<file path="config.mk">
export PLATFORM = ihp-sg13g2
export DESIGN_NAME = accel_wb_ctrl_flat
export DESIGN_NICKNAME = d
export VERILOG_FILES = /design/src/rtl/accel_pkg.sv /design/src/rtl/accel_wb_ctrl_if.sv /design/src/rtl/accel_wb_regs.sv /design/src/rtl/accel_wb_ctrl.sv /design/src/flat_wrapper.sv
export SDC_FILE = /design/constraint.sdc
export NUM_CORES = 1
export LEC_CHECK = 0
export BUFFER_PORTS_ARGS = -buffer_cell sg13g2_buf_2
export CAP_MARGIN = 25
export CORE_MARGIN = 30
export CORE_UTILIZATION = 55
export DETAILED_ROUTE_END_ITERATION = 8
export PLACE_DENSITY_LB_ADDON = 0.1
export SLEW_MARGIN = 0
export SYNTH_ARGS = -nofsm -noshare
export SYNTH_HDL_FRONTEND = slang
export SYNTH_SLANG_ARGS = --single-unit
</file>
<file path="constraint.sdc">
create_clock -name wb_clk_i -period 1.8 [get_ports wb_clk_i]
set_input_delay 0.54 -clock wb_clk_i [delete_from_list [all_inputs] [get_ports wb_clk_i]]
set_output_delay 0.54 -clock wb_clk_i [all_outputs]
set_load 0.01 [all_outputs]
</file>
<file path="src/rtl/accel_pkg.sv">
// Shared constants, register map and FSM state type for the accelerator controller.
package accel_pkg;

    localparam int TIMEOUT_DEFAULT = 1024;

    localparam logic [7:0] CTRL_OFS   = 8'h00;
    localparam logic [7:0] STATUS_OFS = 8'h04;
    localparam logic [7:0] KEY_BASE   = 8'h20;
    localparam logic [7:0] DIN_BASE   = 8'h40;
    localparam logic [7:0] DOUT_BASE  = 8'h60;

    localparam int CTRL_START  = 0;
    localparam int CTRL_IRQ_EN = 1;
    localparam int CTRL_CLR    = 2;

    localparam int ST_BUSY    = 0;
    localparam int ST_DONE    = 1;
    localparam int ST_TIMEOUT = 2;
    localparam int ST_ERR     = 3;

    typedef enum logic [1:0] {
        S_IDLE  = 2'd0,
        S_START = 2'd1,
        S_WAIT  = 2'd2,
        S_DONE  = 2'd3
    } state_t;

    function automatic logic [31:0] byte_merge(input logic [31:0] old_w,
                                               input logic [31:0] new_w,
                                               input logic [3:0]  sel);
        logic [31:0] merged;
        merged = old_w;
        for (int b = 0; b < 4; b++) begin
            if (sel[b]) merged[8*b +: 8] = new_w[8*b +: 8];
        end
        return merged;
    endfunction

endpackage

</file>
<file path="src/rtl/accel_wb_ctrl_if.sv">
// Wishbone slave-side signal bundle between the wrapper bus and the accelerator controller.
interface accel_wb_ctrl_if;
    logic        wbs_cyc_i;
    logic        wbs_stb_i;
    logic        wbs_we_i;
    logic [3:0]  wbs_sel_i;
    logic [31:0] wbs_adr_i;
    logic [31:0] wbs_dat_i;
    logic        wbs_ack_o;
    logic [31:0] wbs_dat_o;

    modport master (
        output wbs_cyc_i, wbs_stb_i, wbs_we_i, wbs_sel_i, wbs_adr_i, wbs_dat_i,
        input  wbs_ack_o, wbs_dat_o
    );

    modport slave (
        input  wbs_cyc_i, wbs_stb_i, wbs_we_i, wbs_sel_i, wbs_adr_i, wbs_dat_i,
        output wbs_ack_o, wbs_dat_o
    );
endinterface

</file>
<file path="src/rtl/accel_wb_regs.sv">
// Wishbone decode, registered ack, byte-masked KEY/DIN/IRQ_EN storage, DOUT capture and readback.
module accel_wb_regs
    import accel_pkg::*;
#(
    parameter int KEY_WORDS  = 8,
    parameter int DATA_WORDS = 4
) (
    input  logic                    wb_clk_i,
    input  logic                    wb_rst_i,
    accel_wb_ctrl_if.slave          wbs,
    input  logic                    i_busy,
    input  logic [3:0]              i_status,
    input  logic                    i_cap_en,
    input  logic [32*DATA_WORDS-1:0] i_cap_data,
    output logic                    o_start_req,
    output logic                    o_clr_req,
    output logic                    o_busy_viol,
    output logic                    o_irq_en,
    output logic [32*KEY_WORDS-1:0] o_key,
    output logic [32*DATA_WORDS-1:0] o_din
);

    localparam int KEY_W  = int'(KEY_BASE) >> 2;
    localparam int DIN_W  = int'(DIN_BASE) >> 2;
    localparam int DOUT_W = int'(DOUT_BASE) >> 2;

    logic                  r_ack;
    logic [31:0]           r_dat;
    logic                  r_irq_en;
    logic [31:0]           r_key  [KEY_WORDS];
    logic [31:0]           r_din  [DATA_WORDS];
    logic [31:0]           r_dout [DATA_WORDS];

    logic [5:0]            w_widx;
    logic                  w_req;
    logic                  w_wr;
    logic                  w_ctrl_hit;
    logic                  w_status_hit;
    logic [KEY_WORDS-1:0]  w_key_hit;
    logic [DATA_WORDS-1:0] w_din_hit;
    logic [DATA_WORDS-1:0] w_dout_hit;
    logic [31:0]           w_rdata;
    logic                  w_unused_adr;

    // Only the word index is decoded, so higher address bits alias.
    assign w_widx       = wbs.wbs_adr_i[7:2];
    assign w_unused_adr = ^{wbs.wbs_adr_i[31:8], wbs.wbs_adr_i[1:0]};
    assign w_req        = wbs.wbs_cyc_i & wbs.wbs_stb_i & ~r_ack;
    assign w_wr         = w_req & wbs.wbs_we_i;
    assign w_ctrl_hit   = (w_widx == CTRL_OFS[7:2]);
    assign w_status_hit = (w_widx == STATUS_OFS[7:2]);

    for (genvar gi = 0; gi < KEY_WORDS; gi++) begin : g_key
        assign w_key_hit[gi]       = (w_widx == 6'(KEY_W + gi));
        assign o_key[32*gi +: 32]  = r_key[gi];
    end

    for (genvar gi = 0; gi < DATA_WORDS; gi++) begin : g_data
        assign w_din_hit[gi]       = (w_widx == 6'(DIN_W + gi));
        assign w_dout_hit[gi]      = (w_widx == 6'(DOUT_W + gi));
        assign o_din[32*gi +: 32]  = r_din[gi];
    end

    assign o_start_req = w_wr & w_ctrl_hit & wbs.wbs_sel_i[0] & wbs.wbs_dat_i[CTRL_START];
    assign o_clr_req   = w_wr & w_ctrl_hit & wbs.wbs_sel_i[0] & wbs.wbs_dat_i[CTRL_CLR];
    assign o_busy_viol = w_wr & i_busy & ((|w_key_hit) | (|w_din_hit));
    assign o_irq_en    = r_irq_en;

    always_comb begin
        w_rdata = '0;
        if (w_ctrl_hit)   w_rdata[CTRL_IRQ_EN] = r_irq_en;
        if (w_status_hit) w_rdata[3:0]         = i_status;
        for (int i = 0; i < KEY_WORDS; i++) begin
            if (w_key_hit[i]) w_rdata = r_key[i];
        end
        for (int i = 0; i < DATA_WORDS; i++) begin
            if (w_din_hit[i])  w_rdata = r_din[i];
            if (w_dout_hit[i]) w_rdata = r_dout[i];
        end
    end

    always_ff @(posedge wb_clk_i) begin
        if (wb_rst_i) begin
            r_ack <= 1'b0;
            r_dat <= '0;
        end else begin
            r_ack <= w_req;
            r_dat <= (w_req && !wbs.wbs_we_i) ? w_rdata : '0;
        end
    end

    always_ff @(posedge wb_clk_i) begin
        if (wb_rst_i) begin
            r_irq_en <= 1'b0;
            for (int i = 0; i < KEY_WORDS; i++) r_key[i] <= '0;
            for (int i = 0; i < DATA_WORDS; i++) begin
                r_din[i]  <= '0;
                r_dout[i] <= '0;
            end
        end else begin
            if (w_wr && w_ctrl_hit && wbs.wbs_sel_i[0]) r_irq_en <= wbs.wbs_dat_i[CTRL_IRQ_EN];
            for (int i = 0; i < KEY_WORDS; i++) begin
                if (w_wr && w_key_hit[i] && !i_busy)
                    r_key[i] <= byte_merge(r_key[i], wbs.wbs_dat_i, wbs.wbs_sel_i);
            end
            for (int i = 0; i < DATA_WORDS; i++) begin
                if (w_wr && w_din_hit[i] && !i_busy)
                    r_din[i] <= byte_merge(r_din[i], wbs.wbs_dat_i, wbs.wbs_sel_i);
                if (i_cap_en) r_dout[i] <= i_cap_data[32*i +: 32];
            end
        end
    end

    assign wbs.wbs_ack_o = r_ack;
    assign wbs.wbs_dat_o = r_dat;

endmodule

</file>
<file path="src/rtl/accel_wb_ctrl.sv">
// Sequences the crypto core: start pulse, bounded wait for completion, status flags and level irq.
module accel_wb_ctrl
    import accel_pkg::*;
#(
    parameter int KEY_WORDS  = 8,
    parameter int DATA_WORDS = 4,
    parameter int TIMEOUT    = TIMEOUT_DEFAULT
) (
    input  logic                     wb_clk_i,
    input  logic                     wb_rst_i,
    accel_wb_ctrl_if.slave           wbs,
    output logic                     core_start_o,
    output logic [32*KEY_WORDS-1:0]  core_key_o,
    output logic [32*DATA_WORDS-1:0] core_din_o,
    input  logic                     core_done_i,
    input  logic [32*DATA_WORDS-1:0] core_dout_i,
    output logic                     irq_o
);

    localparam int              CNT_W    = $clog2(TIMEOUT);
    localparam logic [CNT_W-1:0] CNT_LAST = CNT_W'(TIMEOUT - 1);

    state_t           r_state;
    logic [CNT_W-1:0] r_cnt;
    logic             r_done;
    logic             r_timeout;
    logic             r_err;
    logic             r_start;
    logic             r_irq;

    logic             w_busy;
    logic             w_cap_en;
    logic             w_start_req;
    logic             w_clr_req;
    logic             w_busy_viol;
    logic             w_irq_en;
    logic [3:0]       w_status;

    assign w_busy   = (r_state == S_START) || (r_state == S_WAIT);
    assign w_cap_en = (r_state == S_WAIT) && core_done_i;

    always_comb begin
        w_status             = '0;
        w_status[ST_BUSY]    = w_busy;
        w_status[ST_DONE]    = r_done;
        w_status[ST_TIMEOUT] = r_timeout;
        w_status[ST_ERR]     = r_err;
    end

    accel_wb_regs #(
        .KEY_WORDS  (KEY_WORDS),
        .DATA_WORDS (DATA_WORDS)
    ) u_regs (
        .wb_clk_i    (wb_clk_i),
        .wb_rst_i    (wb_rst_i),
        .wbs         (wbs),
        .i_busy      (w_busy),
        .i_status    (w_status),
        .i_cap_en    (w_cap_en),
        .i_cap_data  (core_dout_i),
        .o_start_req (w_start_req),
        .o_clr_req   (w_clr_req),
        .o_busy_viol (w_busy_viol),
        .o_irq_en    (w_irq_en),
        .o_key       (core_key_o),
        .o_din       (core_din_o)
    );

    // CLR is applied before the state transition so a combined CLR+START leaves err clear.
    always_ff @(posedge wb_clk_i) begin
        if (wb_rst_i) begin
            r_state   <= S_IDLE;
            r_cnt     <= '0;
            r_done    <= 1'b0;
            r_timeout <= 1'b0;
            r_err     <= 1'b0;
            r_start   <= 1'b0;
            r_irq     <= 1'b0;
        end else begin
            r_start <= 1'b0;
            if (w_clr_req) begin
                r_done    <= 1'b0;
                r_timeout <= 1'b0;
                r_err     <= 1'b0;
            end
            if (w_busy_viol || (w_busy && w_start_req)) r_err <= 1'b1;

            case (r_state)
                S_IDLE, S_DONE: begin
                    if (w_start_req) begin
                        r_state   <= S_START;
                        r_start   <= 1'b1;
                        r_done    <= 1'b0;
                        r_timeout <= 1'b0;
                    end else if (w_clr_req) begin
                        r_state <= S_IDLE;
                    end
                end
                S_START: begin
                    r_cnt   <= '0;
                    r_state <= S_WAIT;
                end
                S_WAIT: begin
                    // A completion in the expiry cycle still counts as a normal finish.
                    if (core_done_i) begin
                        r_done    <= 1'b1;
                        r_timeout <= 1'b0;
                        r_state   <= S_DONE;
                    end else if (r_cnt == CNT_LAST) begin
                        r_done    <= 1'b1;
                        r_timeout <= 1'b1;
                        r_state   <= S_DONE;
                    end else begin
                        r_cnt <= r_cnt + 1'b1;
                    end
                end
                default: r_state <= S_IDLE;
            endcase

            r_irq <= r_done & w_irq_en;
        end
    end

    assign core_start_o = r_start;
    assign irq_o        = r_irq;

endmodule

</file>
<file path="src/flat_wrapper.sv">
// flat-port wrapper written by rule: the top's interface ports become plain ports
module accel_wb_ctrl_flat import accel_pkg::*;
#(
    parameter int KEY_WORDS  = 8,
    parameter int DATA_WORDS = 4,
    parameter int TIMEOUT    = TIMEOUT_DEFAULT
)
  (wb_clk_i, wb_rst_i, core_start_o, core_key_o, core_din_o, core_done_i, core_dout_i, irq_o, wbs_wbs_cyc_i, wbs_wbs_stb_i, wbs_wbs_we_i, wbs_wbs_sel_i, wbs_wbs_adr_i, wbs_wbs_dat_i, wbs_wbs_ack_o, wbs_wbs_dat_o);
  accel_wb_ctrl_if wbs_i ();
  input  logic wb_clk_i;
  input  logic wb_rst_i;
  output logic core_start_o;
  output logic [32*KEY_WORDS-1:0] core_key_o;
  output logic [32*DATA_WORDS-1:0] core_din_o;
  input  logic core_done_i;
  input  logic [32*DATA_WORDS-1:0] core_dout_i;
  output logic irq_o;
  input wire logic [$bits(wbs_i.wbs_cyc_i)-1:0] wbs_wbs_cyc_i;
  input wire logic [$bits(wbs_i.wbs_stb_i)-1:0] wbs_wbs_stb_i;
  input wire logic [$bits(wbs_i.wbs_we_i)-1:0] wbs_wbs_we_i;
  input wire logic [$bits(wbs_i.wbs_sel_i)-1:0] wbs_wbs_sel_i;
  input wire logic [$bits(wbs_i.wbs_adr_i)-1:0] wbs_wbs_adr_i;
  input wire logic [$bits(wbs_i.wbs_dat_i)-1:0] wbs_wbs_dat_i;
  output wire logic [$bits(wbs_i.wbs_ack_o)-1:0] wbs_wbs_ack_o;
  output wire logic [$bits(wbs_i.wbs_dat_o)-1:0] wbs_wbs_dat_o;
  assign wbs_i.wbs_cyc_i = wbs_wbs_cyc_i;
  assign wbs_i.wbs_stb_i = wbs_wbs_stb_i;
  assign wbs_i.wbs_we_i = wbs_wbs_we_i;
  assign wbs_i.wbs_sel_i = wbs_wbs_sel_i;
  assign wbs_i.wbs_adr_i = wbs_wbs_adr_i;
  assign wbs_i.wbs_dat_i = wbs_wbs_dat_i;
  assign wbs_wbs_ack_o = wbs_i.wbs_ack_o;
  assign wbs_wbs_dat_o = wbs_i.wbs_dat_o;
  accel_wb_ctrl #(.KEY_WORDS(KEY_WORDS), .DATA_WORDS(DATA_WORDS), .TIMEOUT(TIMEOUT)) u_core (.wb_clk_i(wb_clk_i), .wb_rst_i(wb_rst_i), .wbs(wbs_i), .core_start_o(core_start_o), .core_key_o(core_key_o), .core_din_o(core_din_o), .core_done_i(core_done_i), .core_dout_i(core_dout_i), .irq_o(irq_o));
endmodule
</file>
---- Yosys cells after proc, flatten, opt, wreduce, memory -nomap -nowiden ----
Memories as Yosys holds them, arrays and structs flattened.
Cells that the tools add are included.
word-level totals
  flip-flop bits (word level) ............. 51
  bits in writable memories ............... 512
  input port bits ......................... 202
  memories kept ........................... 3
memories
  name                  words  width  read ports  clocked after Yosys merged registers in  write ports  RTL line             RTL
  u_core.u_regs.r_key   8      32     8           0                                        8            accel_wb_regs.sv:30  logic [31:0] r_key [KEY_WORDS];
  u_core.u_regs.r_din   4      32     4           0                                        4            accel_wb_regs.sv:31  logic [31:0] r_din [DATA_WORDS];
  u_core.u_regs.r_dout  4      32     4           0                                        4            accel_wb_regs.sv:32  logic [31:0] r_dout [DATA_WORDS];
cells by class
  $add $sub $neg .......................... 1
  equal/unequal tests ..................... 25
  mux-type cells .......................... 240
  bitwise operators ....................... 30
  reduce and logical (&&, ||, !) cells .... 44
operators by type and width
  cell                   number
  $mux 8                 144
  $mux 32                32
  $mux 1                 53
  $eq 6x4->1 const B     8
  $eq 6x5->1 const B     8
  $logic_and 1x1->1      29
  $mux 10                2
  $pmux 10 s2            1
  $or 1x1->1             17
  $add 10x1->10 const B  1
  $and 1x1->1            10
  $eq 10x10->1 const B   1
  $mux 2                 4
  $reduce_or 8->1        1
  $eq 6x1->1 const B     1
  $logic_not 6->1        1
  $pmux 2 s3             1
  $reduce_or 2->1        3
  $eq 2x2->1 const B     2
  $mux 4                 1
  $ne 2x2->1 const B     2
  $pmux 1 s2             2
  $reduce_bool 2->1      2
  $reduce_or 4->1        1
  9 further kinds        13

---- Depth between registers and ports, before layout ----
Gate-level depths: netlist of the first run.
  depth after elaboration ................. 19
  depth in mapped cells ................... 10

---- By module ----
From an unflattened synthesis of the first run, not the netlist that was laid out.
unflattened totals
  cells, all modules ...................... 2528
  area total of the unflattened synthesis .. 50316.4 um2
modules (own cells, without submodules)
  module         instances  cells an instance  area an instance (um2)
  accel_wb_regs  1          2413               48434.9
  accel_wb_ctrl  1          115                1881.5

---- Least setup slack after synthesis of the first run ----
OpenSTA, ideal clock, no wires.
  path type ............................... input to register
  start ................................... input wbs_wbs_adr_i[4]
  end ..................................... memory u_core.u_regs.r_key[7][5] (netlist: u_core.u_regs.r_key[1][101])
  library setup time ...................... 0.122 ns
  data arrival time ....................... 1.496 ns
  data required time ...................... 1.678 ns
  slack ................................... 0.182 ns
  cell stages on the path ................. 9
  buffers on the path ..................... 4
  cell sequence ........................... buf_4 and2_1 buf_2 and3_1 buf_8 a21oi_1 nor2_1 buf_2 mux2_1
RTL lines
  what         RTL line             RTL
  from (decl)  flat_wrapper.sv:22   input wire logic [$bits(wbs_i.wbs_adr_i)-1:0] wbs_wbs_adr_i;
  to (decl)    accel_wb_regs.sv:30

==> metrics.md, run 1 <==
| Metric | Value |
|---|---|
| Status | `complete, but fails checks` |
| Failing checks | `fanout limit` |
| Placed insts | `3738` |
| Hold WS | `about 0.32 ns` |
| Final core area utilization | `between 70% and 80%` |
| Metal2 wire length | `between 70000 and 80000 um` |
| P per Cell Area | `~460 mW/mm2` |
| DIE AREA | `0.1292 mm2` |
| Initial DRT Pass Iterations | `5` |
| Peak supply drop | `about 27 mV` |
| Number of fill cells in the layout | `3752` |
| Final Hold Vio Count | `0` |
| Distinct cell type count after synthesis | `30` |
| Place WS | `-0.2954 ns` |
| Max-Cap Viols | `0` |
| Most common cell after layout, fill and taps aside | `buf_2` |
| Max-fanout violation count | `1` |
| Site row count | `79` |
| Hold path cells | `2` |
| Clock buffer count from CTS | `88` |
| Hold EP | `u_core.u_regs.r_dout[1][25]$_SDFFCE_PN0P_` |
| Starting DRT DRC Count | `around 1600` |
| Synth Flop Type | `dfrbpq_1` |
| Die W | `around 360 um` |
| Period utilization | `a little over nine tenths` |
| Tapcells | `0` |
| Post-route cell area | `between 0.06 and 0.07 mm2` |
| Synth Register Bits | `about 560` |
| Vias in the first global route | `about 24000` |
| Clock slew at reported path FFs | `about 0.030 ns` |
| Metal4 routed WL | `6915 um` |
| Commonest non-fill, non-tap cells in the layout | `659 x buf_2, 563 x dfrbpq_1, 563 x tiehi` |
| Area of the multi-input gates | `between 0.015 and 0.02 mm2` |
| CP arrival | `1.95 ns` |
| Synth Instances | `between 2000 and 2500` |
| Area grow syn2layout | `33.28%` |
| Die Span Y | `about 360 um` |
| CTS Sinks | `563` |
| Launch point of the worst reg-to-reg path | `u_core.u_regs.wbs.wbs_ack_o$_SDFF_PP0_` |
| Postcts setup bufs | `0` |
| CTS Buffer Depth | `3` |
| CTS root buf | `buf_16` |
| H-tree Lvls | `4` |
| Routed wire per std cell | `slightly above 40 um` |
| Via/cell ratio | `~6` |
| HP Start | `u_core.u_regs.r_dout[1][25]$_SDFFCE_PN0P_` |
| Finished Layout Cells | `between 3000 and 4000` |
| Fin nets | `a little over 4000` |
| Routability cong. | `around 0.65` |
| Least-Margin Pin Slew | `roughly 0.42 ns` |
| Slew Viols, Final | `0` |
| Largest net degree at the start of global routing | `17` |
| Post-Route WL | `roughly 160000 um` |
| Reg area | `around 0.028 mm2` |
| Antenna violations before repair | `0` |
| Min cycle time layout | `approximately 1.7 ns` |
| Maximum fanout along the worst path | `8` |
| Reg2reg setup slack | `0.20 ns` |
| # diodes | `0` |
| Core Region | `between 0.08 and 0.09 mm2` |
| Relative slew slack | `between 80% and 90%` |
| Setup violators final | `0` |
| Hpwl dp | `between 100000 and 150000 um` |
| WS Path Type | `in -> reg` |
| Critical path launch point type | `input port` |
| FF-to-FF End | `u_core.u_regs.r_din[3][17]$_SDFFCE_PN0P_` |
| DRC | `0` |
| GRT Residual Overflow | `0` |
| Antenna viol nets, final | `0` |
| Metal3 Wirelength | `just under 80000 um` |
| Syn Area/Cell | `between 20 and 25 um2` |
| GRT Util Overall | `between 10% and 20%` |
| Fin Clk Skew | `about 0.010 ns` |
| Worst skew pair latency | `0.34 ns` |
| Worst hold path class | `reg -> reg` |
| # port buffers | `between 500 and 600` |
| Req. time, crit path | `2.02 ns` |
| Cell area after synthesis | `a little under 0.05 mm2` |
| Overall power | `30.36 mW` |
| Leakage | `between 1500 and 2000 nW` |
| Setup TNS | `0 ns` |
| TritonCTS clock tree | `built` |
| Share of layout cells above drive strength 1 | `between 20% and 30%` |
| IO Count | `621` |
| Final setup margin | `0.07344 ns` |
| Placed cell areas | `roughly 0.06 mm2` |
| Fmax | `around 0.58 GHz` |
| First-pass GRT wire length | `around 220000 um` |
| Reg2reg path depth | `9` |
| Seq/Total Area, Yosys | `between 50% and 60%` |
| Routed vias | `23118` |
| Yosys warnings | `1` |
| RSZ-0062 raised after global routing | `no` |
| Initial cell density of the core | `between 50 and 60%` |
| Crit. End Element | `register` |
## layout make-up
class,count,area share (%)
tie cells,563,6.217
multi-input cells,1473,28.11
flip-flops and latches,563,41.96
repair buffers,1005,15.84
clock buffers,98,6.763
inverters,134,1.110
## how the worst max path moves through the flow
stage	startpoint	endpoint	slack (ns)	depth (start not counted)
after global routing	wbs_wbs_adr_i[2]	u_core.u_regs.r_din[3][21]$_SDFFCE_PN0P_	0.08	8
after CTS	wbs_wbs_adr_i[3]	u_core.u_regs.wbs.wbs_dat_o[15]$_SDFF_PP0_	0.09	9
final	wbs_wbs_adr_i[2]	u_core.u_regs.r_din[3][17]$_SDFFCE_PN0P_	0.07	8
after global placement	wbs_wbs_adr_i[2]	u_core.u_regs.r_din[3][21]$_SDFFCE_PN0P_	-0.22	8
after detailed placement	wbs_wbs_adr_i[3]	u_core.u_regs.wbs.wbs_dat_o[15]$_SDFF_PP0_	-0.30	9
after floorplan	wbs_wbs_adr_i[4]	u_core.u_regs.r_key[1][101]$_SDFFCE_PP0P_	0.18	9
## critical path, cell delays in order
cell	delay (ns)
buf_2	0.15
buf_1	0.13
nand2_2	0.08
nor3_1	0.28
buf_2	0.27
nand2_1	0.19
buf_4	0.15
mux2_1	0.14
## cells by family after synthesis
| family | after synthesis | synth area share, % |
|---|---|---|
| flops | 563 | 55.94 |
| other cells | 1 | 0.01472 |
| xor+xnor | 1 | 0.02944 |
| buf+inv | 383 | 6.617 |
| compound gates | 388 | 8.380 |
| simple gates | 623 | 12.05 |
| mux | 461 | 16.97 |
## Yosys cell counts (all sizes together) (14+ instances only)
cell type | instances | area share, %
buf | 249 | 5.1
nor3 | 19 | 0.38
a22oi | 335 | 7.4
and3 | 26 | 0.67
nand3 | 20 | 0.37
and2 | 19 | 0.35
mux2 | 461 | 17
nand2 | 65 | 0.96
inv | 134 | 1.5
and4 | 45 | 1.3
nor2b | 359 | 6.6
a21oi | 43 | 0.79
nand4 | 14 | 0.31
nor2 | 25 | 0.37
dfrbpq | 563 | 56
## per-layer routing
layer   vias to the layer above  share of wire [%]  global-route usage, %
Metal1                    11226                  -                      -
Metal2                    10937                 45                  33.92
Metal3                      928                 50                  27.91
Metal4                       27                4.4                 0.6780
Metal5                        -               0.36                 0.1619
## where the power goes
group	internal (mW)	switching, mW	total [mW]
clock network	7.90	3.95	11.8
logic	0.493	0.760	1.25
registers	17.2	0.105	17.3
total	25.5	4.81	30.4
## registers in the layout (all words and copies together), names as in the netlist
register	flops
u_core.u_regs.r_key	256
u_core.u_regs.r_din	128
u_core.u_regs.r_dout	128
u_core.u_regs.wbs.wbs_dat_o	32
u_core.r_cnt	10
u_core.r_state	2
u_core.core_start_o	1
u_core.irq_o	1
u_core.r_done	1
u_core.r_err	1
u_core.r_timeout	1
u_core.u_regs.o_irq_en	1
u_core.u_regs.wbs.wbs_ack_o	1
## repair_timing
action	4_1_cts	5_1_grt
hold buffers	0	0
gates resized for setup	0	1
endpoints found under the setup margin	0	1
(Power assumes the default switching activity.)
==> run 2, diff against run 1 <==
==> constraint.sdc (replaced) <==
create_clock -name wb_clk_i -period 1.6 [get_ports wb_clk_i]
set_input_delay 0.48 -clock wb_clk_i [delete_from_list [all_inputs] [get_ports wb_clk_i]]
set_output_delay 0.48 -clock wb_clk_i [all_outputs]
set_load 0.01 [all_outputs]
==> metrics.md, run 2 (synthesis gave the netlist of run 1 again) <==
| Metric | Value |
|---|---|
| Slowest CP cell | `nor4_1` |
| Routed vias | `approximately 23000` |
| Min cycle time layout | `approximately 1.6 ns` |
| Overall power | `34.18 mW` |
| Hold path cells | `3` |
| Placed insts | `3781` |
| Share of layout cells above drive strength 1 | `between 20 and 25%` |
| Metal4 Use GR | `less than 1%` |
| Req. time, crit path | `around 1.8 ns` |
| Largest regs | `u_core.u_regs.r_key (256), u_core.u_regs.r_din (128), u_core.u_regs.r_dout (128)` |
| Worst hold path class | `in -> reg` |
| CP bufs+invs | `5` |
| Vias in the first global route | `~24000` |
| GR Layer Usage Metal3 | `between 20% and 30%` |
| Post-Route WL | `157600 um` |
| Most Crowded Layer GR | `Metal2` |
| Largest reg by FF count | `u_core.u_regs.r_key` |
| Relative slew slack | `between 80 and 90%` |
| Die W | `~360 um` |
| Fin Clk Skew | `~0.023 ns` |
| Clock slew at reported path FFs | `roughly 0.020 ns` |
| Leakage | `between 1500 and 2000 nW` |
| Reg2reg path depth | `9` |
| Routed wire per std cell | `40.62 um` |
| Final setup margin | `-0.00001643 ns` |
| Fmax | `0.6250 GHz` |
| # port buffers | `around 590` |
| CTS Buffer Depth | `3` |
| Core Region | `between 0.08 and 0.09 mm2` |
| Setup violators final | `1` |
| Tapcells | `0` |
| Initial cell density of the core | `between 50% and 60%` |
| First-pass GRT wire length | `roughly 220000 um` |
| RSZ-0062 raised after global routing | `no` |
| Status | `complete, but fails checks` |
| Most common cell after layout, fill and taps aside | `buf_2` |
| Cell depth of the worst setup path | `9` |
| Setup TNS | `-0.00001643 ns` |
| Max-Cap Viols | `0` |
| Via/cell ratio | `about 6.0` |
| Worst skew pair latency | `0.35 ns` |
| Critical path, cell by cell | `buf_2, buf_1, buf_1, inv_1, nor4_1, buf_2, a22oi_1, and4_1, a21oi_1` |
| Site row count | `~80` |
| CP arrival | `1.81 ns` |
| Initial DRT Pass Iterations | `5` |
| Critical path launch point type | `input port` |
| CP top delay family | `buffers and inverters` |
| Antenna violations before repair | `0` |
| DRC | `0` |
| Number of fill cells in the layout | `3700` |
| Routability cong. | `0.6433` |
| WS Path Type | `in -> reg` |
| Finished Layout Cells | `between 3000 and 4000` |
| Hpwl dp | `around 130000 um` |
| Max-fanout violation count | `1` |
| TritonCTS clock tree | `built` |
| Crit-path max cell delay | `~0.4 ns` |
| Period utilization | `100.0%` |
| GRT Residual Overflow | `0` |
| Largest register FFs | `between 200 and 300` |
| Largest net degree at the start of global routing | `17` |
| Clock buffer count from CTS | `88` |
| CTS root buf | `buf_16` |
| Die Span Y | `between 300 and 400 um` |
| Commonest non-fill, non-tap cells in the layout | `678 x buf_2, 563 x dfrbpq_1, 563 x tiehi` |
| # diodes | `0` |
| Postcts setup bufs | `0` |
| Area grow syn2layout | `34.69%` |
| CTS hold repair buffers | `0` |
| Crit. End Element | `register` |
| Peak supply drop | `15.19 mV` |
| DIE AREA | `around 0.13 mm2` |
| Antenna viol nets, final | `0` |
| Failing checks | `fanout limit, setup timing` |
| Least-Margin Pin Slew | `0.4382 ns` |
| Metal2 usage | `between 30% and 40%` |
| CTS Sinks | `563` |
| Hold WS | `roughly 0.31 ns` |
| Starting DRT DRC Count | `about 1400` |
| Fin nets | `4073` |
| P per Cell Area | `between 500 and 600 mW/mm2` |
| IO Count | `slightly above 600` |
| Final core area utilization | `74.38%` |
| Slew Viols, Final | `0` |
| Maximum fanout along the worst path | `8` |
| GRT Util Overall | `15.44%` |
| Final Hold Vio Count | `0` |
| H-tree Lvls | `4` |
run 2: cell types whose count changed in the layout (fill, tap and decap cells not counted), sizes merged:
cell | previous run | this run
buf | 1103 | 1146
run 2: worst min-delay path, stage by stage:
cell and delay [ns]:
buf_2 0.06, a22oi_1 0.06, inv_1 0.03
run 2: final cells by class:
cell class,instances,area [um2],area share (%)
Tie cell,563,4086,6.152
Clock buffer,98,4445,6.693
Timing Repair Buffer,1048,11080,16.68
Multi-Input combinational cell,1473,18500,27.86
Inverter,134,729.4,1.098
Sequential cell,563,27580,41.52
run 2: where the power goes:
| part | internal [mW] | switching (mW) |
|---|---|---|
| clock | 8.89 | 4.43 |
| sequential | 19.3 | 0.120 |
| combinational | 0.578 | 0.862 |
run 2: repair_timing:
item                                    CTS  global route
resized for setup                         0             6
endpoints found under the setup margin    0            18
hold endpoints to repair                  0             0
run 2: through the flow:
step / setup slack (ns) / cell area (um2)
after global routing: 0.0008471 / 66420
after CTS: 0.05022 / 66380
after floorplan: 0.04239 / 53390
after detailed placement: -0.3343 / 61940
after global placement: -0.3412 / 61940
final: -0.00001643 / 66420
run 2: per-layer routing:
metal | routed length [um] | up-vias
Metal1 | - | 11306
Metal2 | 70070 | 11050
Metal3 | 78790 | 989
Metal4 | 7580 | 37
Metal5 | 1138 | -
run 2: worst paths after layout:
kind,start,to,slack (ns)
worst min register to register,u_core.u_regs.r_dout[0][20]$_SDFFCE_PN0P_,u_core.u_regs.r_dout[0][20]$_SDFFCE_PN0P_,0.32
worst max-delay path,wbs_wbs_adr_i[3],u_core.u_regs.wbs.wbs_dat_o[15]$_SDFF_PP0_,-0.00002
worst min-delay path,core_dout_i[0],u_core.u_regs.r_dout[0][0]$_SDFFCE_PN0P_,0.31
worst max register to register,u_core.u_regs.wbs.wbs_ack_o$_SDFF_PP0_,u_core.u_regs.r_din[0][19]$_SDFFCE_PN0P_,0.09
